<file path="config.mk">
export PLATFORM = ihp-sg13g2
export DESIGN_NAME = input_port
export DESIGN_NICKNAME = d
export VERILOG_FILES = /design/src/rtl/input_port.sv
export SDC_FILE = /design/constraint.sdc
export NUM_CORES = 1
export LEC_CHECK = 0
export BUFFER_PORTS_ARGS = -buffer_cell sg13g2_buf_1
export CORE_ASPECT_RATIO = 1.4
export CORE_MARGIN = 22
export CORE_UTILIZATION = 25
export CTS_BUF_LIST = sg13g2_buf_4 sg13g2_buf_8
export CTS_CLUSTER_DIAMETER = 40
export DETAILED_ROUTE_END_ITERATION = 8
export PLACE_DENSITY = 0.41
export SYNTH_ARGS = -nofsm -noshare
export SYNTH_HDL_FRONTEND = slang
export SYNTH_SLANG_ARGS = --single-unit
export TNS_END_PERCENT = 30
</file>
<file path="constraint.sdc">
create_clock -name clk -period 4.3 [get_ports clk]
set_input_delay 0.645 -clock clk [delete_from_list [all_inputs] [get_ports clk]]
set_output_delay 0.645 -clock clk [all_outputs]
set_load 0.1 [all_outputs]
</file>
<file path="src/rtl/input_port.sv">
// NoC router input port: one flit FIFO per virtual channel, each with an IDLE/VA/ACTIVE packet FSM
// and XY route computation. Define INPUT_PORT_PROTOCOL_CHECK_EN for simulation protocol error reports.
package noc_params;
  localparam int MESH_SIZE_X       = 4;
  localparam int MESH_SIZE_Y       = 4;
  localparam int DEST_ADDR_SIZE_X  = $clog2(MESH_SIZE_X);
  localparam int DEST_ADDR_SIZE_Y  = $clog2(MESH_SIZE_Y);
  localparam int VC_NUM            = 4;
  localparam int VC_SIZE           = $clog2(VC_NUM);
  localparam int FLIT_DATA_SIZE    = 16;
  localparam int HEAD_PAYLOAD_SIZE = FLIT_DATA_SIZE - DEST_ADDR_SIZE_X - DEST_ADDR_SIZE_Y;

  typedef enum logic [1:0] {HEAD, BODY, TAIL, HEADTAIL} flit_label_t;
  typedef enum logic [2:0] {LOCAL, NORTH, SOUTH, WEST, EAST} port_t;

  typedef struct packed {
    logic [DEST_ADDR_SIZE_X-1:0]  x_dest;
    logic [DEST_ADDR_SIZE_Y-1:0]  y_dest;
    logic [HEAD_PAYLOAD_SIZE-1:0] head_pl;
  } head_data_t;

  typedef union packed {
    head_data_t                head_data;
    logic [FLIT_DATA_SIZE-1:0] bt_pl;
  } flit_data_t;

  typedef struct packed {
    flit_label_t        flit_label;
    logic [VC_SIZE-1:0] vc_id;
    flit_data_t         data;
  } flit_t;
endpackage

// Handshake: a flit is written when valid_flit_i=1 at a rising edge and the target VC accepts it;
// a flit is popped when valid_sel_i=1 at a rising edge and VC vc_sel_i is ACTIVE and non-empty.
module input_port
  import noc_params::*;
#(
  parameter int BUFFER_SIZE    = 8,
  parameter int PIPELINE_DEPTH = 5,
  parameter int X_CURRENT      = MESH_SIZE_X / 2,
  parameter int Y_CURRENT      = MESH_SIZE_Y / 2
) (
  input  logic                             clk,
  input  logic                             rst,
  input  flit_t                            data_i,
  input  logic                             valid_flit_i,
  input  logic [VC_SIZE-1:0]               vc_sel_i,
  input  logic                             valid_sel_i,
  input  logic [VC_NUM-1:0][VC_SIZE-1:0]   vc_new_i,
  input  logic [VC_NUM-1:0]                vc_valid_i,
  output flit_t                            flit_o,
  output logic [VC_NUM-1:0]                on_off_o,
  output logic [VC_NUM-1:0]                vc_allocatable_o,
  output logic [VC_NUM-1:0]                vc_request_o,
  output port_t [VC_NUM-1:0]               out_port_o,
  output logic [VC_NUM-1:0]                is_full_o,
  output logic [VC_NUM-1:0]                is_empty_o
);

  typedef enum logic [1:0] {IDLE, VA, ACTIVE} vc_state_e;

  localparam int PTR_W = (BUFFER_SIZE > 1) ? $clog2(BUFFER_SIZE) : 1;
  localparam int CNT_W = $clog2(BUFFER_SIZE + 1);
  localparam logic [CNT_W-1:0] CNT_FULL = CNT_W'(BUFFER_SIZE);
  localparam logic [PTR_W-1:0] PTR_LAST = PTR_W'(BUFFER_SIZE - 1);

  vc_state_e          state_q    [VC_NUM];
  logic [PTR_W-1:0]   rd_ptr_q   [VC_NUM];
  logic [PTR_W-1:0]   wr_ptr_q   [VC_NUM];
  logic [CNT_W-1:0]   cnt_q      [VC_NUM];
  logic [VC_SIZE-1:0] down_vc_q  [VC_NUM];
  port_t              out_port_q [VC_NUM];
  logic [VC_NUM-1:0]  tail_in_q;
  flit_t              mem_q      [VC_NUM][BUFFER_SIZE];

  logic [VC_NUM-1:0] wr_en;
  logic [VC_NUM-1:0] rd_en;
  logic [VC_NUM-1:0] front_last;
  logic              is_head;
  port_t             route;

  assign is_head = (data_i.flit_label == HEAD) || (data_i.flit_label == HEADTAIL);

  always_comb begin
    route = LOCAL;
    if (int'(data_i.data.head_data.x_dest) > X_CURRENT)      route = EAST;
    else if (int'(data_i.data.head_data.x_dest) < X_CURRENT) route = WEST;
    else if (int'(data_i.data.head_data.y_dest) > Y_CURRENT) route = SOUTH;
    else if (int'(data_i.data.head_data.y_dest) < Y_CURRENT) route = NORTH;
  end

  // tail_in_q marks that the packet's last flit is already buffered, so later flits are stray
  always_comb begin
    wr_en      = '0;
    rd_en      = '0;
    front_last = '0;
    for (int v = 0; v < VC_NUM; v++) begin
      if (valid_flit_i && (data_i.vc_id == VC_SIZE'(v))) begin
        if (state_q[v] == IDLE) wr_en[v] = is_head;
        else wr_en[v] = !is_head && !tail_in_q[v] && (cnt_q[v] != CNT_FULL);
      end
      rd_en[v] = valid_sel_i && (vc_sel_i == VC_SIZE'(v)) && (state_q[v] == ACTIVE)
                 && (cnt_q[v] != '0);
      front_last[v] = (mem_q[v][rd_ptr_q[v]].flit_label == TAIL)
                      || (mem_q[v][rd_ptr_q[v]].flit_label == HEADTAIL);
    end
  end

  always_ff @(posedge clk or negedge rst) begin
    if (!rst) begin
      for (int v = 0; v < VC_NUM; v++) begin
        state_q[v]    <= IDLE;
        rd_ptr_q[v]   <= '0;
        wr_ptr_q[v]   <= '0;
        cnt_q[v]      <= '0;
        down_vc_q[v]  <= '0;
        out_port_q[v] <= LOCAL;
      end
      tail_in_q <= '0;
    end else begin
      for (int v = 0; v < VC_NUM; v++) begin
        if (wr_en[v]) begin
          wr_ptr_q[v] <= (wr_ptr_q[v] == PTR_LAST) ? '0 : wr_ptr_q[v] + PTR_W'(1);
          if (state_q[v] == IDLE) begin
            out_port_q[v] <= route;
            tail_in_q[v]  <= (data_i.flit_label == HEADTAIL);
          end else if (data_i.flit_label == TAIL) begin
            tail_in_q[v] <= 1'b1;
          end
        end
        if (rd_en[v]) rd_ptr_q[v] <= (rd_ptr_q[v] == PTR_LAST) ? '0 : rd_ptr_q[v] + PTR_W'(1);
        case (state_q[v])
          IDLE:    if (wr_en[v]) state_q[v] <= VA;
          VA:      if (vc_valid_i[v]) begin
                     down_vc_q[v] <= vc_new_i[v];
                     state_q[v]   <= ACTIVE;
                   end
          ACTIVE:  if (rd_en[v] && front_last[v]) state_q[v] <= IDLE;
          default: state_q[v] <= IDLE;
        endcase
        case ({wr_en[v], rd_en[v]})
          2'b10:   cnt_q[v] <= cnt_q[v] + CNT_W'(1);
          2'b01:   cnt_q[v] <= cnt_q[v] - CNT_W'(1);
          default: cnt_q[v] <= cnt_q[v];
        endcase
      end
    end
  end

  always_ff @(posedge clk) begin
    for (int v = 0; v < VC_NUM; v++) begin
      if (wr_en[v]) mem_q[v][wr_ptr_q[v]] <= data_i;
    end
  end

  always_comb begin
    flit_o = '0;
    if (cnt_q[vc_sel_i] != '0) begin
      flit_o       = mem_q[vc_sel_i][rd_ptr_q[vc_sel_i]];
      flit_o.vc_id = down_vc_q[vc_sel_i];
    end
    for (int v = 0; v < VC_NUM; v++) begin
      is_empty_o[v]       = (cnt_q[v] == '0);
      is_full_o[v]        = (cnt_q[v] == CNT_FULL);
      on_off_o[v]         = (BUFFER_SIZE - int'(cnt_q[v])) >= PIPELINE_DEPTH;
      vc_allocatable_o[v] = (state_q[v] == IDLE);
      vc_request_o[v]     = (state_q[v] == VA);
      out_port_o[v]       = out_port_q[v];
    end
  end

`ifdef INPUT_PORT_PROTOCOL_CHECK_EN
  always @(posedge clk) begin
    if (rst) begin
      if (valid_flit_i && !wr_en[data_i.vc_id]) begin
        if (state_q[data_i.vc_id] == IDLE)
          $error("input_port: BODY/TAIL flit on idle VC %0d dropped", data_i.vc_id);
        else if (is_head)
          $error("input_port: HEAD flit on busy VC %0d dropped", data_i.vc_id);
        else if (cnt_q[data_i.vc_id] == CNT_FULL)
          $error("input_port: write to full VC %0d dropped", data_i.vc_id);
      end
      if (valid_sel_i && !rd_en[vc_sel_i])
        $error("input_port: pop of empty or non-active VC %0d ignored", vc_sel_i);
    end
  end
`endif

endmodule

</file>
==> flow_summary.ini, run 1 <==
[critical_path]
cp_data_required_time_ns = 3.65
slowest_delay_ns = 0.43
slowest_stage = nor4_1
cp_max_fo = 8
reg2reg_from = cnt_q[5]
setup.worst_path.end = flit_o[15]
critical_path_class = input port to primary output
r2r-end = mem_q[2][48]
crit_chain = buf_1 -> buf_2 -> buf_2 -> buf_1 -> mux4_1 -> nand2b_1 -> nand3_1 -> o21ai_1 -> nor4_1 -> buf_8
crit_path_start_kind = input port
reg2reg_depth = 8
regToRegSetupSlack_ns = 1.91
cp-startpoint = vc_sel_i[1]
end_kind = primary output
crit_arrival_ns = 2.98

[synth]
yosysMostFrequentCell = mux2_1
synth_warnings = 1
syn_area_per_cell_um2 = 26.4
synth_top_cell_area_share_pct = 56.5
ys_ff_latch = 648
synthCells = 2124
yosysTopAreaCell = dfrbpq_1
yosysSeqAreaShare_pct = 56.5
synthTopCellsByCount = 655 x mux2_1, 648 x dfrbpq_1, 158 x mux4_1
synth_area_mm2 = 0.0562
synth_cell_types = 39
ys_top_cells_by_area = dfrbpq_1 57%, mux2_1 21%, mux4_1 11%
synth_ff_type = dfrbpq_1

[die]
die_x_um = 445
nWellTaps = 0
fp-row-count = 148
dieArea_mm2 = 0.269
io_pins = 90
coreArea_mm2 = 0.224
dieHeight_um = 605
start_util_pct = 25.1

[pwr]
p_per_area_mw_per_mm2 = 332
totalPowerFinal_mw = 21.8
irDropWorstVdd_mv = 4.53
leakage_nw = 10200

[sta]
fin_worst_skew_ns = 0.0286
finalHoldViolCount = 0
finalSetupTns_ns = 0
period_share_pct = 84.4
rsz0062_at_grt = false
whs_ns = 0.302
min_period_ns = 3.63
final-max-slew-violation-count = 0
worst_pin_slew_ns = 0.863
fanout_violations = 1
relSlewSlack_pct = 65.6
finalSetupViolations = 0
clock.fmax_ghz = 0.275

[min_path]
min_path_cells = 1
hold_path.class = flop to flop

[grt]
grt_pass1_vias = 20400
grt_max_degree = 17
antenna_found_initial = 0
grt.total_usage_pct = 6.09
grt_pass1_wl_um = 180000
gr-total-overflow = 0

[drt]
wire_per_inst_um = 41.4
drcViolationCount = 0
wl_um = 126000
detail_route.vias_per_cell = 6.00
dr.pass1.iters = 4
ant_nets = 0
vias = 18300
drt_iter0_markers = 699

[status]
status = complete, but fails checks
violations = fanout limit

[cts]
hold_buffers = 0
post-cts-setup-buffers = 0
cts_max_path_buffers = 4
cts_resized = 0
path_clk_slew_ns = 0.03
tritoncts = done
cts_buffers = 176
cts.sinks = 648
htree_levels = 5
clkLatencyLatePin_ns = 0.47
cts_root_buf = buf_8

[placed_design]
hpwlAfterDp_um = 93300
io_buffers = 89
routabilityCongestion = 0.464

[cells_and_area]
syn_to_final_growth_pct = 16.9
antenna_cells = 0
nNetsFinal = 3002
num-fill-cells = 14600
drive_gt1_share_pct = 10.0

[job]
cap_violations = 0
==> power by group <==
part	total, mW	internal, mW	switching, mW
registers	11.5	10.7	0.796
clock network	5.46	3.43	2.02
logic	4.79	2.21	2.58
total	21.8	16.4	5.39
==> per-stage QoR <==
step	util [%]	instances	cell area, um2	setup slack (ns)
final	29.3	3044	65700	0.670
after CTS	29.3	3044	65700	0.508
after global placement	27.1	2786	60600	0.503
after detailed placement	27.1	2786	60600	0.509
after floorplan	-	2699	60300	0.761
after global routing	29.3	3044	65700	0.343
==> logic make-up (layout without fill, tap and decap cells) <==
group | count (synthesis) | after routing | share of synthesized area, %
multiplexers | 813 | 813 | 31.9
other | 1 | 576 | 0.0129
flip-flops | 648 | 648 | 56.5
AO/OA/AOI/OAI | 63 | 63 | 1.09
XOR/XNOR | 39 | 39 | 1.01
buffers and inverters | 269 | 614 | 4.84
AND/OR/NAND/NOR | 291 | 291 | 4.65
==> state kept, by name (all words and copies together) (netlist names) <==
name	count
wr_ptr_q	12
rd_ptr_q	12
mem_q	576
tail_in_q	4
cnt_q	16
state_q	8
out_port_o	12
down_vc_q	8
==> how the worst min path moves through the flow <==
stage,to,startpoint,slack [ns]
after global routing,down_vc_q[6],vc_new_i[0],0.23
after global placement,tail_in_q[2],tail_in_q[2],0.28
final,cnt_q[13],cnt_q[13],0.30
after floorplan,cnt_q[13],cnt_q[13],0.27
after CTS,down_vc_q[0],vc_new_i[6],0.28
after detailed placement,tail_in_q[1],tail_in_q[1],0.29
==> layout by cell type (no fill, tap or decap), types with 29 or more instances in the layout <==
cell type	n
nand2_1	47
mux4_1	158
tiehi	576
nor2_1	68
o21ai_1	32
buf_8	216
mux2_1	655
buf_1	286
nor4_1	29
dfrbpq_1	648
buf_2	32
xnor2_1	31
nand3_1	32
nand2b_1	39
inv_1	37
==> final cells by class <==
| cell class | count | area (um2) | share of cell area, % |
|---|---|---|---|
| clock buffers | 196 | 4620 | 7.04 |
| clock inverters | 62 | 479 | 0.729 |
| inverters | 15 | 81.6 | 0.124 |
| multi-input cells | 1206 | 21700 | 33.0 |
| flip-flops and latches | 648 | 31700 | 48.3 |
| tie cells | 576 | 4180 | 6.36 |
| repair buffers | 341 | 2880 | 4.39 |
==> layer usage <==
layer	wire (um)	share of wire [%]	global-route usage [%]
Metal2	71300	57	15.3
Metal3	53400	42	9.49
Metal4	1190	0.95	0.0706
Metal5	0	0	0
==> worst max-delay path: cells and delay by family <==
family	cells	cell delay, ns
AOI/OAI and AO/OA	1	0.19
buffers and inverters	5	1.30
muxes	1	0.28
and+or+nand+nor	3	0.55
Power figures use the tool's default switching activity.
==> inputs of run 2 (changes only) <==
==> constraint.sdc (replaced) <==
create_clock -name clk -period 3.4 [get_ports clk]
set_input_delay 0.51 -clock clk [delete_from_list [all_inputs] [get_ports clk]]
set_output_delay 0.51 -clock clk [all_outputs]
set_load 0.1 [all_outputs]
==> run 2 against run 1 <==
Net effect:
- the run still ends with fanout limit unresolved
- clock skew shrank 0.012 ns
- power grew 30%
- first-iteration DRC count decreased by 1.4%
- count of clock-buffer cells in the layout increased by 25
- via count up 1.4%
- register-to-register slack got worse by 0.60 ns
- final area increased by 1.5%
==> flow_summary.ini, run 2 (synthesized netlist as in run 1, its figures left out) <==
[cts]
clkLatencyLatePin_ns = 0.47
path_clk_slew_ns = 0.03
cts.sinks = 648
cts_max_path_buffers = 4
tritoncts = done
hold_buffers = 0
cts_root_buf = buf_8
cts_buffers = 188
htree_levels = 5

[sta]
period_share_pct = 93.1
finalHoldViolCount = 0
fanout_violations = 1
finalSetupViolations = 0
final-max-slew-violation-count = 0
finalSetupTns_ns = 0
relSlewSlack_pct = 70.5
min_period_ns = 3.16
clock.fmax_ghz = 0.316
fin_worst_skew_ns = 0.0171
worst_pin_slew_ns = 0.740
whs_ns = 0.245
rsz0062_at_grt = false

[die]
dieHeight_um = 605
start_util_pct = 25.1
coreArea_mm2 = 0.224
fp-row-count = 148
nWellTaps = 0
io_pins = 90
dieArea_mm2 = 0.269
die_x_um = 445

[cells_and_area]
largest_reg_flops = 576
multi_input_area_mm2 = 0.0217
instances_no_fill = 3106
layout_commonest_cell = mux2_1
finalInstanceArea_mm2 = 0.0667
num-fill-cells = 14400
antenna_cells = 0
drive_gt1_share_pct = 12.1
seq_area_mm2 = 0.0317
syn_to_final_growth_pct = 18.7
final_cell_mix = 655 x mux2_1, 648 x dfrbpq_1, 576 x tiehi
nNetsFinal = 3043

[grt]
grt_max_degree = 17
gr-total-overflow = 0
grt-busiest-layer = Metal2
grt.total_usage_pct = 6.09
grtUsagemetal2_pct = 15.1
antenna_found_initial = 2
grt_use_metal3_pct = 9.68
metal4_usage_pct = 0.0384
grt_pass1_wl_um = 181000
grt_pass1_vias = 20600

[pwr]
totalPowerFinal_mw = 28.3
irDropWorstVdd_mv = 20.3
p_per_area_mw_per_mm2 = 425
leakage_nw = 10200

[critical_path]
cp-startpoint = vc_sel_i[1]
reg2reg_from = cnt_q[12]
crit_arrival_ns = 2.65
cp_max_fo = 8
cp_data_required_time_ns = 2.89
regToRegSetupSlack_ns = 1.31
critical_path_class = input port to primary output
reg2reg_depth = 7
crit_path_start_kind = input port
end_kind = primary output

[drt]
drcViolationCount = 0
wl_um = 126000
dr.pass1.iters = 4
wire_per_inst_um = 40.7
ant_nets = 0
drt_iter0_markers = 689
vias = 18500
detail_route.vias_per_cell = 5.96

[placed_design]
io_buffers = 89
hpwlAfterDp_um = 93400
dp_cells = 2815
routabilityCongestion = 0.464
dpl-instance-area_mm2 = 0.0609

[min_path]
min_from = vc_new_i[2]
hold_path.class = input port to flop
min_path_cells = 2

[status]
violations = fanout limit
status = complete, but fails checks

[job]
cap_violations = 0
## run 2: final timing paths
check	endpoint
hold reg to reg	wr_ptr_q[10]
setup reg to reg	mem_q[0][114]
max in group asynchronous	down_vc_q[7]
hold / removal	down_vc_q[4]
setup / recovery	flit_o[10]
min in group asynchronous	out_port_o[10]
## run 2: report_power, final
group	internal [mW]	switching, mW	total [mW]
clock network	4.88	2.72	7.62
logic	2.86	3.27	6.13
registers	13.6	0.992	14.6
## run 2: final cells by class
| class | count | share of cell area [%] |
|---|---|---|
| Tie cell | 576 | 6.27 |
| Sequential cell | 648 | 47.6 |
| Inverter | 15 | 0.122 |
| Timing Repair Buffer | 370 | 4.83 |
| Clock inverter | 70 | 0.822 |
| Multi-Input combinational cell | 1206 | 32.5 |
| Clock buffer | 221 | 7.82 |
## run 2: critical path: stages
cell     delay [ns]
buf_1          0.22
buf_2          0.21
buf_4          0.18
buf_2          0.23
buf_1          0.23
mux4_1         0.21
mux2_1         0.12
o21ai_1        0.13
nor4_1         0.39
buf_8          0.22
## run 2: per-stage QoR
step	worst slack, ns	util, %
detailed placement	0.133	27.2
finish	0.236	29.8
global route	0.00188	29.8
CTS	0.116	29.8
global placement	0.116	27.2
floorplan	0.131	-
## run 2: per-layer routing
layer	share of wire [%]	routed length, um
Metal2	55	69900
Metal3	43	54600
Metal4	1.4	1820
Metal5	0.011	14
## run 2: repair_timing
| item | in CTS | in global routing |
|---|---|---|
| endpoints found under the setup margin | 0 | 1 |
| setup buffers | 0 | 0 |
| gates resized for setup | 0 | 1 |
